$ cat src/rtl/sd_cmd_sequencer.sv
// sd_cmd_sequencer: frames one SD SPI-mode command (index, argument, CRC7)
// into CS/byte operations for the SPI engine, then polls for the R1 byte.
//
// Ports:
//   clk_i, rst_i           system clock, synchronous active-high reset
//   start_i                one-cycle command request (ignored while busy_o)
//   cmd_idx_i/arg_i/crc_i  command fields, latched on accepted start
//   keep_cs_i              1 = leave CS asserted after R1
//   busy_o, done_o         busy window and one-cycle completion pulse
//   r1_o, err_noresp_o,    result byte and error flags, valid with done_o
//   err_timeout_o
//   spi_enable_o, spi_cmd_index_o, spi_data_out_o   to SPI engine
//   spi_data_read_i, spi_cmd_done_i                 from SPI engine
module sd_cmd_sequencer #(
    parameter int unsigned GAP_CYCLES  = 400,
    parameter int unsigned R1_POLL_MAX = 8,
    parameter int unsigned OP_TIMEOUT  = 65535
) (
    input  logic        clk_i,
    input  logic        rst_i,
    input  logic        start_i,
    input  logic [5:0]  cmd_idx_i,
    input  logic [31:0] cmd_arg_i,
    input  logic [6:0]  cmd_crc_i,
    input  logic        keep_cs_i,
    output logic        busy_o,
    output logic        done_o,
    output logic [7:0]  r1_o,
    output logic        err_noresp_o,
    output logic        err_timeout_o,
    output logic        spi_enable_o,
    output logic [1:0]  spi_cmd_index_o,
    output logic [7:0]  spi_data_out_o,
    input  logic [7:0]  spi_data_read_i,
    input  logic        spi_cmd_done_i
);

    localparam int unsigned GAP_W  = (GAP_CYCLES > 1) ? $clog2(GAP_CYCLES) : 1;
    localparam int unsigned POLL_W = $clog2(R1_POLL_MAX + 1);
    localparam int unsigned WD_W   = 16;

    localparam logic [1:0] IDX_CS_ON  = 2'd0;
    localparam logic [1:0] IDX_CS_OFF = 2'd1;
    localparam logic [1:0] IDX_XFER   = 2'd2;

    typedef enum logic [2:0] {
        ST_IDLE, ST_CS_ON, ST_TX, ST_POLL, ST_CS_OFF, ST_FIN
    } state_e;

    typedef enum logic [1:0] {
        OP_REQ, OP_WAIT, OP_GAP
    } op_e;

    state_e              state_q, state_d;
    op_e                 op_q, op_d;
    logic [2:0]          byte_q, byte_d;
    logic [POLL_W-1:0]   poll_q, poll_d;
    logic [GAP_W-1:0]    gap_q, gap_d;
    logic [WD_W-1:0]     wd_q, wd_d;
    logic                sync1_q, sync2_q;
    logic [5:0]          idx_q, idx_d;
    logic [31:0]         arg_q, arg_d;
    logic [6:0]          crc_q, crc_d;
    logic                keep_q, keep_d;
    logic [7:0]          rx_q, rx_d;
    logic                abort_q, abort_d;
    logic [7:0]          res_r1_q, res_r1_d;
    logic                res_nr_q, res_nr_d;
    logic                busy_q, busy_d;
    logic                done_q, done_d;
    logic [7:0]          r1_q, r1_d;
    logic                nr_q, nr_d;
    logic                to_q, to_d;
    logic                en_q, en_d;
    logic [1:0]          cidx_q, cidx_d;
    logic [7:0]          dout_q, dout_d;

    logic                done_sync;
    logic                wd_expired;
    logic                launch;
    logic [1:0]          launch_idx;
    logic [7:0]          launch_data;
    logic                go_fin;

    assign done_sync  = sync2_q;
    assign wd_expired = (wd_q == WD_W'(OP_TIMEOUT - 1));

    // Byte n of the 6-byte command frame
    function automatic logic [7:0] frame_byte(input logic [2:0]  n,
                                              input logic [5:0]  idx,
                                              input logic [31:0] arg,
                                              input logic [6:0]  crc);
        logic [7:0] b;
        case (n)
            3'd0:    b = {2'b01, idx};
            3'd1:    b = arg[31:24];
            3'd2:    b = arg[23:16];
            3'd3:    b = arg[15:8];
            3'd4:    b = arg[7:0];
            default: b = {crc, 1'b1};
        endcase
        return b;
    endfunction

    // State, counters and registered outputs
    always_ff @(posedge clk_i) begin
        if (rst_i) begin
            state_q  <= ST_IDLE;
            op_q     <= OP_GAP;
            byte_q   <= '0;
            poll_q   <= '0;
            gap_q    <= '0;
            wd_q     <= '0;
            sync1_q  <= 1'b0;
            sync2_q  <= 1'b0;
            idx_q    <= '0;
            arg_q    <= '0;
            crc_q    <= '0;
            keep_q   <= 1'b0;
            rx_q     <= 8'hFF;
            abort_q  <= 1'b0;
            res_r1_q <= 8'hFF;
            res_nr_q <= 1'b0;
            busy_q   <= 1'b0;
            done_q   <= 1'b0;
            r1_q     <= 8'hFF;
            nr_q     <= 1'b0;
            to_q     <= 1'b0;
            en_q     <= 1'b0;
            cidx_q   <= IDX_CS_ON;
            dout_q   <= 8'hFF;
        end else begin
            state_q  <= state_d;
            op_q     <= op_d;
            byte_q   <= byte_d;
            poll_q   <= poll_d;
            gap_q    <= gap_d;
            wd_q     <= wd_d;
            sync1_q  <= spi_cmd_done_i;
            sync2_q  <= sync1_q;
            idx_q    <= idx_d;
            arg_q    <= arg_d;
            crc_q    <= crc_d;
            keep_q   <= keep_d;
            rx_q     <= rx_d;
            abort_q  <= abort_d;
            res_r1_q <= res_r1_d;
            res_nr_q <= res_nr_d;
            busy_q   <= busy_d;
            done_q   <= done_d;
            r1_q     <= r1_d;
            nr_q     <= nr_d;
            to_q     <= to_d;
            en_q     <= en_d;
            cidx_q   <= cidx_d;
            dout_q   <= dout_d;
        end
    end

    // Next-state: command phase sequencing plus per-op REQ/WAIT/GAP handshake
    always_comb begin
        state_d     = state_q;
        op_d        = op_q;
        byte_d      = byte_q;
        poll_d      = poll_q;
        gap_d       = gap_q;
        wd_d        = wd_q;
        idx_d       = idx_q;
        arg_d       = arg_q;
        crc_d       = crc_q;
        keep_d      = keep_q;
        rx_d        = rx_q;
        abort_d     = abort_q;
        res_r1_d    = res_r1_q;
        res_nr_d    = res_nr_q;
        busy_d      = busy_q;
        done_d      = 1'b0;
        r1_d        = r1_q;
        nr_d        = nr_q;
        to_d        = to_q;
        en_d        = en_q;
        cidx_d      = cidx_q;
        dout_d      = dout_q;
        launch      = 1'b0;
        launch_idx  = IDX_XFER;
        launch_data = 8'hFF;
        go_fin      = 1'b0;

        case (state_q)
            ST_IDLE: begin
                if (start_i) begin
                    idx_d      = cmd_idx_i;
                    arg_d      = cmd_arg_i;
                    crc_d      = cmd_crc_i;
                    keep_d     = keep_cs_i;
                    busy_d     = 1'b1;
                    nr_d       = 1'b0;
                    to_d       = 1'b0;
                    abort_d    = 1'b0;
                    res_r1_d   = 8'hFF;
                    res_nr_d   = 1'b0;
                    byte_d     = 3'd0;
                    poll_d     = '0;
                    state_d    = ST_CS_ON;
                    launch     = 1'b1;
                    launch_idx = IDX_CS_ON;
                end
            end
            ST_FIN: begin
                state_d = ST_IDLE;
                busy_d  = 1'b0;
            end
            default: begin
                case (op_q)
                    OP_REQ: begin
                        // cmd_done may still be high from the last op; wait for the engine to drop it
                        wd_d = wd_q + WD_W'(1);
                        if (!done_sync) begin
                            op_d = OP_WAIT;
                        end else if (wd_expired) begin
                            en_d     = 1'b0;
                            abort_d  = 1'b1;
                            res_r1_d = 8'hFF;
                            res_nr_d = 1'b0;
                            op_d     = OP_GAP;
                            gap_d    = '0;
                        end
                    end
                    OP_WAIT: begin
                        wd_d = wd_q + WD_W'(1);
                        if (done_sync) begin
                            rx_d  = spi_data_read_i;
                            en_d  = 1'b0;
                            op_d  = OP_GAP;
                            gap_d = '0;
                            if (state_q == ST_POLL && poll_q < POLL_W'(R1_POLL_MAX)) begin
                                poll_d = poll_q + POLL_W'(1);
                            end
                        end else if (wd_expired) begin
                            en_d     = 1'b0;
                            abort_d  = 1'b1;
                            res_r1_d = 8'hFF;
                            res_nr_d = 1'b0;
                            op_d     = OP_GAP;
                            gap_d    = '0;
                        end
                    end
                    default: begin
                        if (gap_q == GAP_W'(GAP_CYCLES - 1)) begin
                            gap_d = '0;
                            if (abort_q) begin
                                go_fin = 1'b1;
                            end else begin
                                case (state_q)
                                    ST_CS_ON: begin
                                        state_d     = ST_TX;
                                        byte_d      = 3'd0;
                                        launch      = 1'b1;
                                        launch_data = frame_byte(3'd0, idx_q, arg_q, crc_q);
                                    end
                                    ST_TX: begin
                                        launch = 1'b1;
                                        if (byte_q == 3'd5) begin
                                            state_d = ST_POLL;
                                            poll_d  = '0;
                                        end else begin
                                            byte_d      = byte_q + 3'd1;
                                            launch_data = frame_byte(byte_q + 3'd1, idx_q, arg_q, crc_q);
                                        end
                                    end
                                    ST_POLL: begin
                                        if (!rx_q[7] || poll_q == POLL_W'(R1_POLL_MAX)) begin
                                            // No response reports as FF, not the last idle byte
                                            res_r1_d = rx_q[7] ? 8'hFF : rx_q;
                                            res_nr_d = rx_q[7];
                                            if (keep_q) begin
                                                go_fin = 1'b1;
                                            end else begin
                                                state_d    = ST_CS_OFF;
                                                launch     = 1'b1;
                                                launch_idx = IDX_CS_OFF;
                                            end
                                        end else begin
                                            launch = 1'b1;
                                        end
                                    end
                                    default: go_fin = 1'b1;
                                endcase
                            end
                        end else begin
                            gap_d = gap_q + GAP_W'(1);
                        end
                    end
                endcase
            end
        endcase

        // Start a new SPI op; index/data held constant until the next launch
        if (launch) begin
            op_d   = OP_REQ;
            wd_d   = '0;
            en_d   = 1'b1;
            cidx_d = launch_idx;
            dout_d = launch_data;
        end

        // Results land on the same edge that raises done
        if (go_fin) begin
            state_d = ST_FIN;
            done_d  = 1'b1;
            r1_d    = res_r1_d;
            nr_d    = res_nr_d;
            to_d    = abort_q;
        end
    end

    assign busy_o          = busy_q;
    assign done_o          = done_q;
    assign r1_o            = r1_q;
    assign err_noresp_o    = nr_q;
    assign err_timeout_o   = to_q;
    assign spi_enable_o    = en_q;
    assign spi_cmd_index_o = cidx_q;
    assign spi_data_out_o  = dout_q;

endmodule

$ cat config.mk
export PLATFORM = ihp-sg13g2
export DESIGN_NAME = sd_cmd_sequencer
export DESIGN_NICKNAME = d
export VERILOG_FILES = /design/src/rtl/sd_cmd_sequencer.sv
export SDC_FILE = /design/constraint.sdc
export NUM_CORES = 1
export LEC_CHECK = 0
export BUFFER_PORTS_ARGS = -buffer_cell sg13g2_buf_1
export CAP_MARGIN = 0
export CORE_MARGIN = 20
export CORE_UTILIZATION = 30
export CTS_BUF_LIST = sg13g2_buf_8
export DETAILED_ROUTE_END_ITERATION = 12
export GPL_TIMING_DRIVEN = 0
export REMOVE_ABC_BUFFERS = 1
export SLEW_MARGIN = 15
export SYNTH_ARGS = -nofsm -noshare
export SYNTH_HDL_FRONTEND = slang
export SYNTH_SLANG_ARGS = --single-unit
export TNS_END_PERCENT = 100
$ cat constraint.sdc
create_clock -name clk_i -period 2.35 [get_ports clk_i]
set_input_delay 0.235 -clock clk_i [delete_from_list [all_inputs] [get_ports clk_i]]
set_output_delay 0.235 -clock clk_i [all_outputs]
set_load 0.05 [all_outputs]
Yosys cells after proc, flatten, opt, wreduce, memory -nomap -nowiden --
Index checks and enable logic that the tools add are counted.
Operators by class: divide/modulo/power cells 0, muxes and demuxes 106, reduce and logical (&&, ||, !) cells 40, multipliers 0, add/sub/neg operators 4, magnitude comparators 1, eq/ne operators 37, shifts and indexed selects 0, bitwise logic cells 2
Operators by type and width (number):
- 8-bit 2-to-1 mux | 14
- 8-bit one-hot mux with 2 select lines | 3
- 8-bit one-hot mux with 5 select lines | 1
- 3-bit 2-to-1 mux | 13
- 9-bit 2-to-1 mux | 4
- 1-bit 2-to-1 mux | 34
- 4-bit 2-to-1 mux | 7
- 2-bit 2-to-1 mux | 12
- 3-bit nonzero test | 7
- 1-bit one-hot mux with 2 select lines | 9
- 3-bit one-hot mux with 2 select lines | 3
- 9-bit one-hot mux with 2 select lines | 1
- 16-bit by 1-bit adder with 16-bit output, second input constant | 1
- 16-bit == test, second input constant | 1
- 4-bit one-hot mux with 2 select lines | 2
- 8-bit AND reduction | 2
- 2-bit AND reduction | 7
- 3-bit by 2-bit == test with 1-bit output, second input constant | 4
- 3-bit by 2-bit inequality test with 1-bit output, second input constant | 4
- 4-bit by 1-bit inequality test with 1-bit output, second input constant | 3
- 2-bit nonzero test | 5
- 2-bit OR reduction | 5
- 9-bit by 1-bit adder with 9-bit output, second input constant | 1
- 3-bit == test, second input constant | 3
- other kinds (31) | 44
Storage, ports and cells: output and inout port bits 23, memories 0, register bits 126, memory bits (writable) 0, bits in latches 0, ROM bits 0, input port bits 58

Depth between registers and ports, before layout --
Gate-level depths: netlist (run 1).
word-level depth 10, mapped depth 10

Worst setup path after synthesis (run 1) --
OpenSTA, ideal clock, no wires.
kind reg2reg, start point register gap_q[0], end point register r1_q[3], in the netlist r1_o[3], arrival time 1.327 ns, stages on the path, launching flop included 10, period minus slack after synthesis 1.459 ns, path slack 0.891 ns, required time 2.218 ns, library setup time 0.132 ns, cells stage by stage dfrbpq_1 > buf_16 > and4_1 > buf_8 > nand4_1 > buf_4 > nor4_2 > a22oi_1 > o21ai_1 > nand3_1
On the way: word-level cells in the longest chain between the ends 4, elaborated cells on any way between the ends 7
RTL lines:
- start, declared | line 58 | logic [GAP_W-1:0] gap_q, gap_d;
- start signal, assigned | line 137 | gap_q <= gap_d;
- 9-bit == test (*) | line 249 | if (gap_q == GAP_W'(GAP_CYCLES - 1)) begin
- 8-bit 2-to-1 mux / 1-bit 2-to-1 mux (equally long branches) | line 249
- 8-bit one-hot mux with 2 select lines / 1-bit 2-to-1 mux (equally long branches) | line 214 | case (op_q)
- 8-bit one-hot mux with 2 select lines / 1-bit 2-to-1 mux (equally long branches) | line 189 | case (state_q)
- end signal, assigned | line 151 | r1_q <= r1_d;
- end, declared | line 71 | logic [7:0] r1_q, r1_d;
Every way passes the cells marked *; elsewhere a longest branch is shown, timed or not. A chain may end at the register's enable or synchronous reset.

Worst setup path after layout (run 1) --
start point register state_q[1], end point register state_q[1]
On the way: word-level cells in the longest chain between the ends 8, elaborated cells on any way between the ends 27
RTL lines:
- start, declared | line 54 | state_e state_q, state_d;
- start signal, assigned | line 133 | state_q <= state_d;
- 3-bit by 2-bit == test with 1-bit output / 3-bit by 1-bit == test with 1-bit output (equally long branches) | line 254 | case (state_q)
- 2-bit OR reduction (no line)
- 1-bit one-hot mux with 2 select lines | line 254
- 1-bit 2-to-1 mux | line 251 | if (abort_q) begin
- 1-bit 2-to-1 mux | line 249
- 1-bit 2-to-1 mux | line 214
- 1-bit 2-to-1 mux | line 189
- 2-bit OR reduction (no line)
Several ways; a longest one is shown, not always the timed one. The select of a mux whose other input is x is not followed.

==> run_results.csv, run 1 <==
group,metric,value,unit
yosys,synthesis.area,0.0122,mm^2
die,die_w,242,um
critical_path,path_class,"reg2reg",
routing,antenna_left,0,
yosys,synth_compound_area_frac,0.154,
timing,setup_viol,0,
timing,worst_pin_slew,0.423,ns
placed_design,post-dp-hpwl,19300,um
finish,area_delta_synth_final,20.7,%
finish,mostFrequentLayoutCells,"buf_1, nand2_1, dfrbpq_1, tiehi, a21oi_1",
die,ioPinCount,81,
clock_tree,cts_setup_buffers,0,
clock_tree,cts_resized,0,
power_and_ir_drop,p_leak,1.60,uW
critical_path,cp-end-kind,"register",
power_and_ir_drop,p_per_area,423,mW/mm^2
yosys,avgSynthCellArea,15.4,um^2
critical_path,r2r_slack,0.47,ns
clock_tree,clockBufferDepth,3,
timing,post-route-period-util,0.801,
clock_tree,cts_tree,"done",
global_route,track_usage,0.0580,
die,core_area,0.0395,mm^2
global_route,grt_remaining_overflow,0,
clock_tree,cts_max_level,5,
placed_design,gp_congestion,0.521,
power_and_ir_drop,irDropWorstVdd,4040,uV
run,maxCapViolations,0,
routing,wl,24700,um
global_route,grt_pass1_wl,39800,um
routing,avgRoutedWirePerCell,23.5,um
yosys,synth_simple_gate_area_share,0.240,
timing,fmax,531,MHz
timing,fin_worst_skew,0.00624,ns
die,die_area,0.0584,mm^2
yosys,synth_xor_area_frac,0.0214,
power_and_ir_drop,finalPower,6230,uW
clock_tree,clk_latency,0.30,ns
timing,maxSlewViolCount,0,
placed_design,port-buffer-count,80,
routing,drc,0,
hold_path,hp-class,"in2reg",
clock_tree,cts.sinks,126,
clock_tree,root_buffer,"buf_8",
yosys,synth_top_area_share,0.506,
timing,timing.hold.ws,0.0876,ns
routing,via_per_inst,5.58,
die,die-height,242,um
yosys,synthMuxAreaShare,0.0119,
timing,period_needed,1.88,ns
global_route,grt_pass1_vias,6155,
die,placementRows,52,
clock_tree,holdBufCountCts,0,
timing,rsz0062_at_grt,"false",
finish,final_common_cell,"buf_1",
yosys,synth_comb_area_leader,"simple AND/OR/NAND/NOR gates",
critical_path,start_kind,"register",
yosys,synth_cell_types,37,
timing,drv_fanout,1,
yosys,ys_ff_latch,126,
yosys,ys_seq_area_frac,0.506,
yosys,synthTopCellsByArea,"dfrbpq_1, nand2_1, a21oi_1",
yosys,yosys.area.top_type,"dfrbpq_1",
finish,final_cells,1050,
die,start_util,0.308,
global_route,grt_antenna_before_repair,0,
clock_tree,path_clk_slew,0.02,ns
yosys,syn_inst,790,
yosys,yosys_warnings,1,
placed_design,placed_cells,999,
finish,fin_nets,1108,
timing,hold_viol,0,
critical_path,crit_fanout,8,
finish,drive_gt1_frac,0.0562,
critical_path,cp.arrival,2.04,ns
die,taps,0,
global_route,grt_max_degree,17,
run_status,status,"finished with violations",
clock_tree,cts_buffers,49,
routing,num_vias,5857,
run_status,failed_checks,"max-fanout violations",
timing,slew_headroom,0.831,
routing,drt_iter0_drc,218,
critical_path,cp_data_required_time,2.50,ns
routing,dr.pass1.iters,4,
finish,n_antenna_cell,0,
## sequential cells by signal, indices dropped and copies added (netlist names), 2 cells and up
| signal | cells |
|---|---|
| arg_q | 32 |
| idx_q | 6 |
| op_q | 2 |
| poll_q | 4 |
| byte_q | 3 |
| crc_q | 7 |
| spi_data_out_o | 8 |
| wd_q | 16 |
| res_r1_q | 8 |
| gap_q | 9 |
| spi_cmd_index_o | 2 |
| r1_o | 8 |
| state_q | 3 |
| rx_q | 8 |
## synthesized netlist by cell type (all sizes together)
master and instances:
dlygate4sd2 1, and4 3, a21o 10, nor3 19, or2 12, o21ai 61, nand4 10, nor4 8
nand3 25, mux2 8, nor2 73, and2 10, nand2b 13, nand2 144, and3 4, buf 66
dfrbpq 126, xnor2 5, nand3b 4, a21oi 88, inv 28, or3 6, tiehi 1, xor2 13
a22oi 26, nor2b 18, a221oi 8
## power by group
group / switching [uW] / internal, uW
Clock: 715 / 1520
Sequential: 63.4 / 3050
Combinational: 580 / 295
## kinds of logic (layout without fill, tap and decap cells)
family	Yosys count	after routing
buffers and inverters	95	230
DFF	126	126
xor gates and xnor gates	18	18
and+or+nand+nor	349	349
other	1	126
muxes	8	8
AOI/OAI and AO/OA	193	193
## layer usage
| layer | wire length (um) | vias to the layer above | part of all wire | GRT usage |
|---|---|---|---|---|
| Metal1 | - | 3164 | - | - |
| Metal2 | 13800 | 2598 | 0.56 | 0.153 |
| Metal3 | 10300 | 95 | 0.42 | 0.0863 |
| Metal4 | 627 | 0 | 0.025 | 0 |
| Metal5 | 0 | - | 0 | 0 |
## path summary, 6_finish.rpt
path,startpoint,endpoint,cells after the start
min reg2reg,sync1_q,done_sync,1
max reg2reg,state_q[1],state_q[1],10
min,spi_cmd_done_i,sync1_q,2
max,state_q[1],state_q[1],10
## per-stage QoR
stage                     setup TNS (ns)  setup slack (ns)  area, um^2   util
after floorplan                        0             0.474       12500      -
after global placement            -19.16            -0.476       13000  0.330
after CTS                              0             0.477       14700  0.372
final                                  0             0.468       14700  0.372
after global routing                   0             0.299       14700  0.372
after detailed placement               0             0.499       13500  0.343
## final cells by class
| type | count | area (um^2) |
|---|---|---|
| tie cells | 126 | 914 |
| multi-input cells | 568 | 5210 |
| repair buffers | 151 | 1100 |
| clock inverters | 2 | 10.9 |
| clock buffers | 49 | 1160 |
| fillers | 2584 | 24800 |
| flip-flops and latches | 126 | 6170 |
| inverters | 28 | 152 |
## worst max-delay path: stages (launching register included)
cell and delay, ns:
dfrbpq_1 0.16, buf_1 0.13, buf_1 0.14, buf_1 0.15
nor3_2 0.19, and2_1 0.18, buf_1 0.22, a221oi_1 0.08
or3_1 0.21, nand2b_1 0.12, a221oi_1 0.16
(Power assumes the default switching activity.)
==> run 2, diff against run 1 <==
==> constraint.sdc (replaced) <==
create_clock -name clk_i -period 1.9 [get_ports clk_i]
set_input_delay 0.19 -clock clk_i [delete_from_list [all_inputs] [get_ports clk_i]]
set_output_delay 0.19 -clock clk_i [all_outputs]
set_load 0.05 [all_outputs]
==> run_results.csv, run 2 (same netlist as run 1, synthesis figures left out) <==
group,metric,value,unit
run_status,status,"finished with violations",
run_status,failed_checks,"max-fanout violations",
finish,multi_input_area,0.00525,mm^2
clock_tree,clockBufferDepth,3,
clock_tree,cts_tree,"done",
global_route,grt_max_degree,17,
clock_tree,root_buffer,"buf_8",
global_route,grt_pass1_wl,39800,um
finish,final_common_cell,"buf_1",
clock_tree,holdBufCountCts,0,
timing,drv_fanout,1,
timing,fin_worst_skew,0.00652,ns
die,placementRows,52,
timing,timing.hold.ws,0.0397,ns
timing,post-route-period-util,0.942,
finish,regArea,0.00617,mm^2
routing,num_vias,5913,
clock_tree,cts.sinks,126,
die,taps,0,
die,die_area,0.0584,mm^2
global_route,grt_pass1_vias,6155,
critical_path,cp-end-kind,"register",
placed_design,gp_congestion,0.521,
power_and_ir_drop,irDropWorstVdd,5020,uV
finish,fin_area,0.0148,mm^2
finish,mostFrequentLayoutCells,"buf_1, nand2_1, dfrbpq_1, tiehi, a21oi_1",
placed_design,port-buffer-count,80,
placed_design,placed_cells,999,
routing,avgRoutedWirePerCell,23.6,um
power_and_ir_drop,power_switching,1690,uW
die,start_util,0.308,
routing,antenna_left,0,
routing,dr.pass1.iters,4,
die,die_w,242,um
clock_tree,clk_latency,0.30,ns
timing,setup_viol,0,
finish,n_antenna_cell,0,
critical_path,crit_fanout,8,
placed_design,placedInstanceArea,0.0135,mm^2
routing,wl,24800,um
finish,top_register,"arg_q",
clock_tree,path_clk_slew,0.02,ns
critical_path,path_class,"reg2reg",
run,maxCapViolations,0,
power_and_ir_drop,p_per_area,522,mW/mm^2
die,die-height,242,um
global_route,grt_remaining_overflow,0,
timing,hold_viol,0,
placed_design,post-dp-hpwl,19300,um
timing,period_needed,1.79,ns
power_and_ir_drop,p_int,6040,uW
power_and_ir_drop,switching_share,0.219,
global_route,grt_antenna_before_repair,0,
critical_path,cp_data_required_time,2.05,ns
finish,largest_register_ffs,32,
timing,worst_pin_slew,0.477,ns
finish,drive_gt1_frac,0.0626,
routing,via_per_inst,5.61,
hold_path,hp-class,"in2reg",
critical_path,cp.arrival,1.94,ns
power_and_ir_drop,pwr-share-seq,0.499,
timing,maxSlewViolCount,0,
power_and_ir_drop,finalPower,7730,uW
power_and_ir_drop,p_leak,1.60,uW
power_and_ir_drop,clkPwrFrac,0.359,
timing,fmax,559,MHz
clock_tree,cts_buffers,49,
routing,drc,0,
finish,area_delta_synth_final,21.4,%
power_and_ir_drop,pwr-share-comb,0.142,
finish,reg_top3,"arg_q (32), wd_q (16), gap_q (9)",
global_route,track_usage,0.0580,
die,ioPinCount,81,
clock_tree,cts_max_level,5,
finish,fin_nets,1112,
die,core_area,0.0395,mm^2
finish,final_cells,1054,
critical_path,start_kind,"register",
finish,fillerInstances,2581,
timing,slew_headroom,0.810,
routing,drt_iter0_drc,228,
[run 2: cell types whose count changed in the layout (fill, tap and decap cells not counted), sizes merged]
cell | previous run | this run
buf | 200 | 204
[run 2: layout make-up]
cell class                 count  share of cell area
clock inverter                 2            0.000736
tie                          126              0.0618
sequential                   126               0.417
clock buffer                  49              0.0781
inverter                      28              0.0103
multi-input combinational    568               0.355
timing repair buffer         155              0.0774
[run 2: path summary, 6_finish.rpt]
kind | startpoint | end | slack [ns] | depth (start not counted)
setup / recovery | state_q[1] | state_q[1] | 0.11 | 10
hold / removal | spi_cmd_done_i | sync1_q | 0.04 | 2
setup reg to reg | state_q[1] | state_q[1] | 0.11 | 10
hold reg to reg | sync1_q | done_sync | 0.26 | 1
[run 2: metrics by stage]
step                       util  setup WS (ns)  setup TNS [ns]
final                     0.374          0.110               0
after detailed placement  0.343         0.0487               0
after global placement    0.330         -0.881          -55.67
after global routing      0.374        -0.0103         -0.0103
after floorplan               -         0.0238               0
after CTS                 0.372         0.0271               0
[run 2: metal layers]
layer	wire length (um)	GRT usage
Metal3	10300	0.0863
Metal2	13800	0.153
Metal5	15	0
Metal4	740	0
[run 2: power by group through the flow]
stage	Combinational [uW]	Sequential [uW]	Clock, uW
floorplan	649	3910	0
global placement	923	3930	0
detailed placement	1080	3880	0
CTS	1090	3860	2810
global route	1240	3870	2950
finish	1100	3860	2780
[run 2: what timing repair did]
item / 4_1_cts / 5_1_grt
setup endpoints to repair: 0 / 55
setup buffers: 0 / 4
resized for setup: 0 / 6
[run 2: worst max-delay path, stage by stage (launching register included)]
cell	delay, ns
dfrbpq_1	0.16
buf_1	0.13
buf_1	0.14
buf_1	0.16
nor3_2	0.17
and2_1	0.17
buf_2	0.16
a221oi_1	0.06
or3_1	0.21
nand2b_1	0.12
a221oi_1	0.16
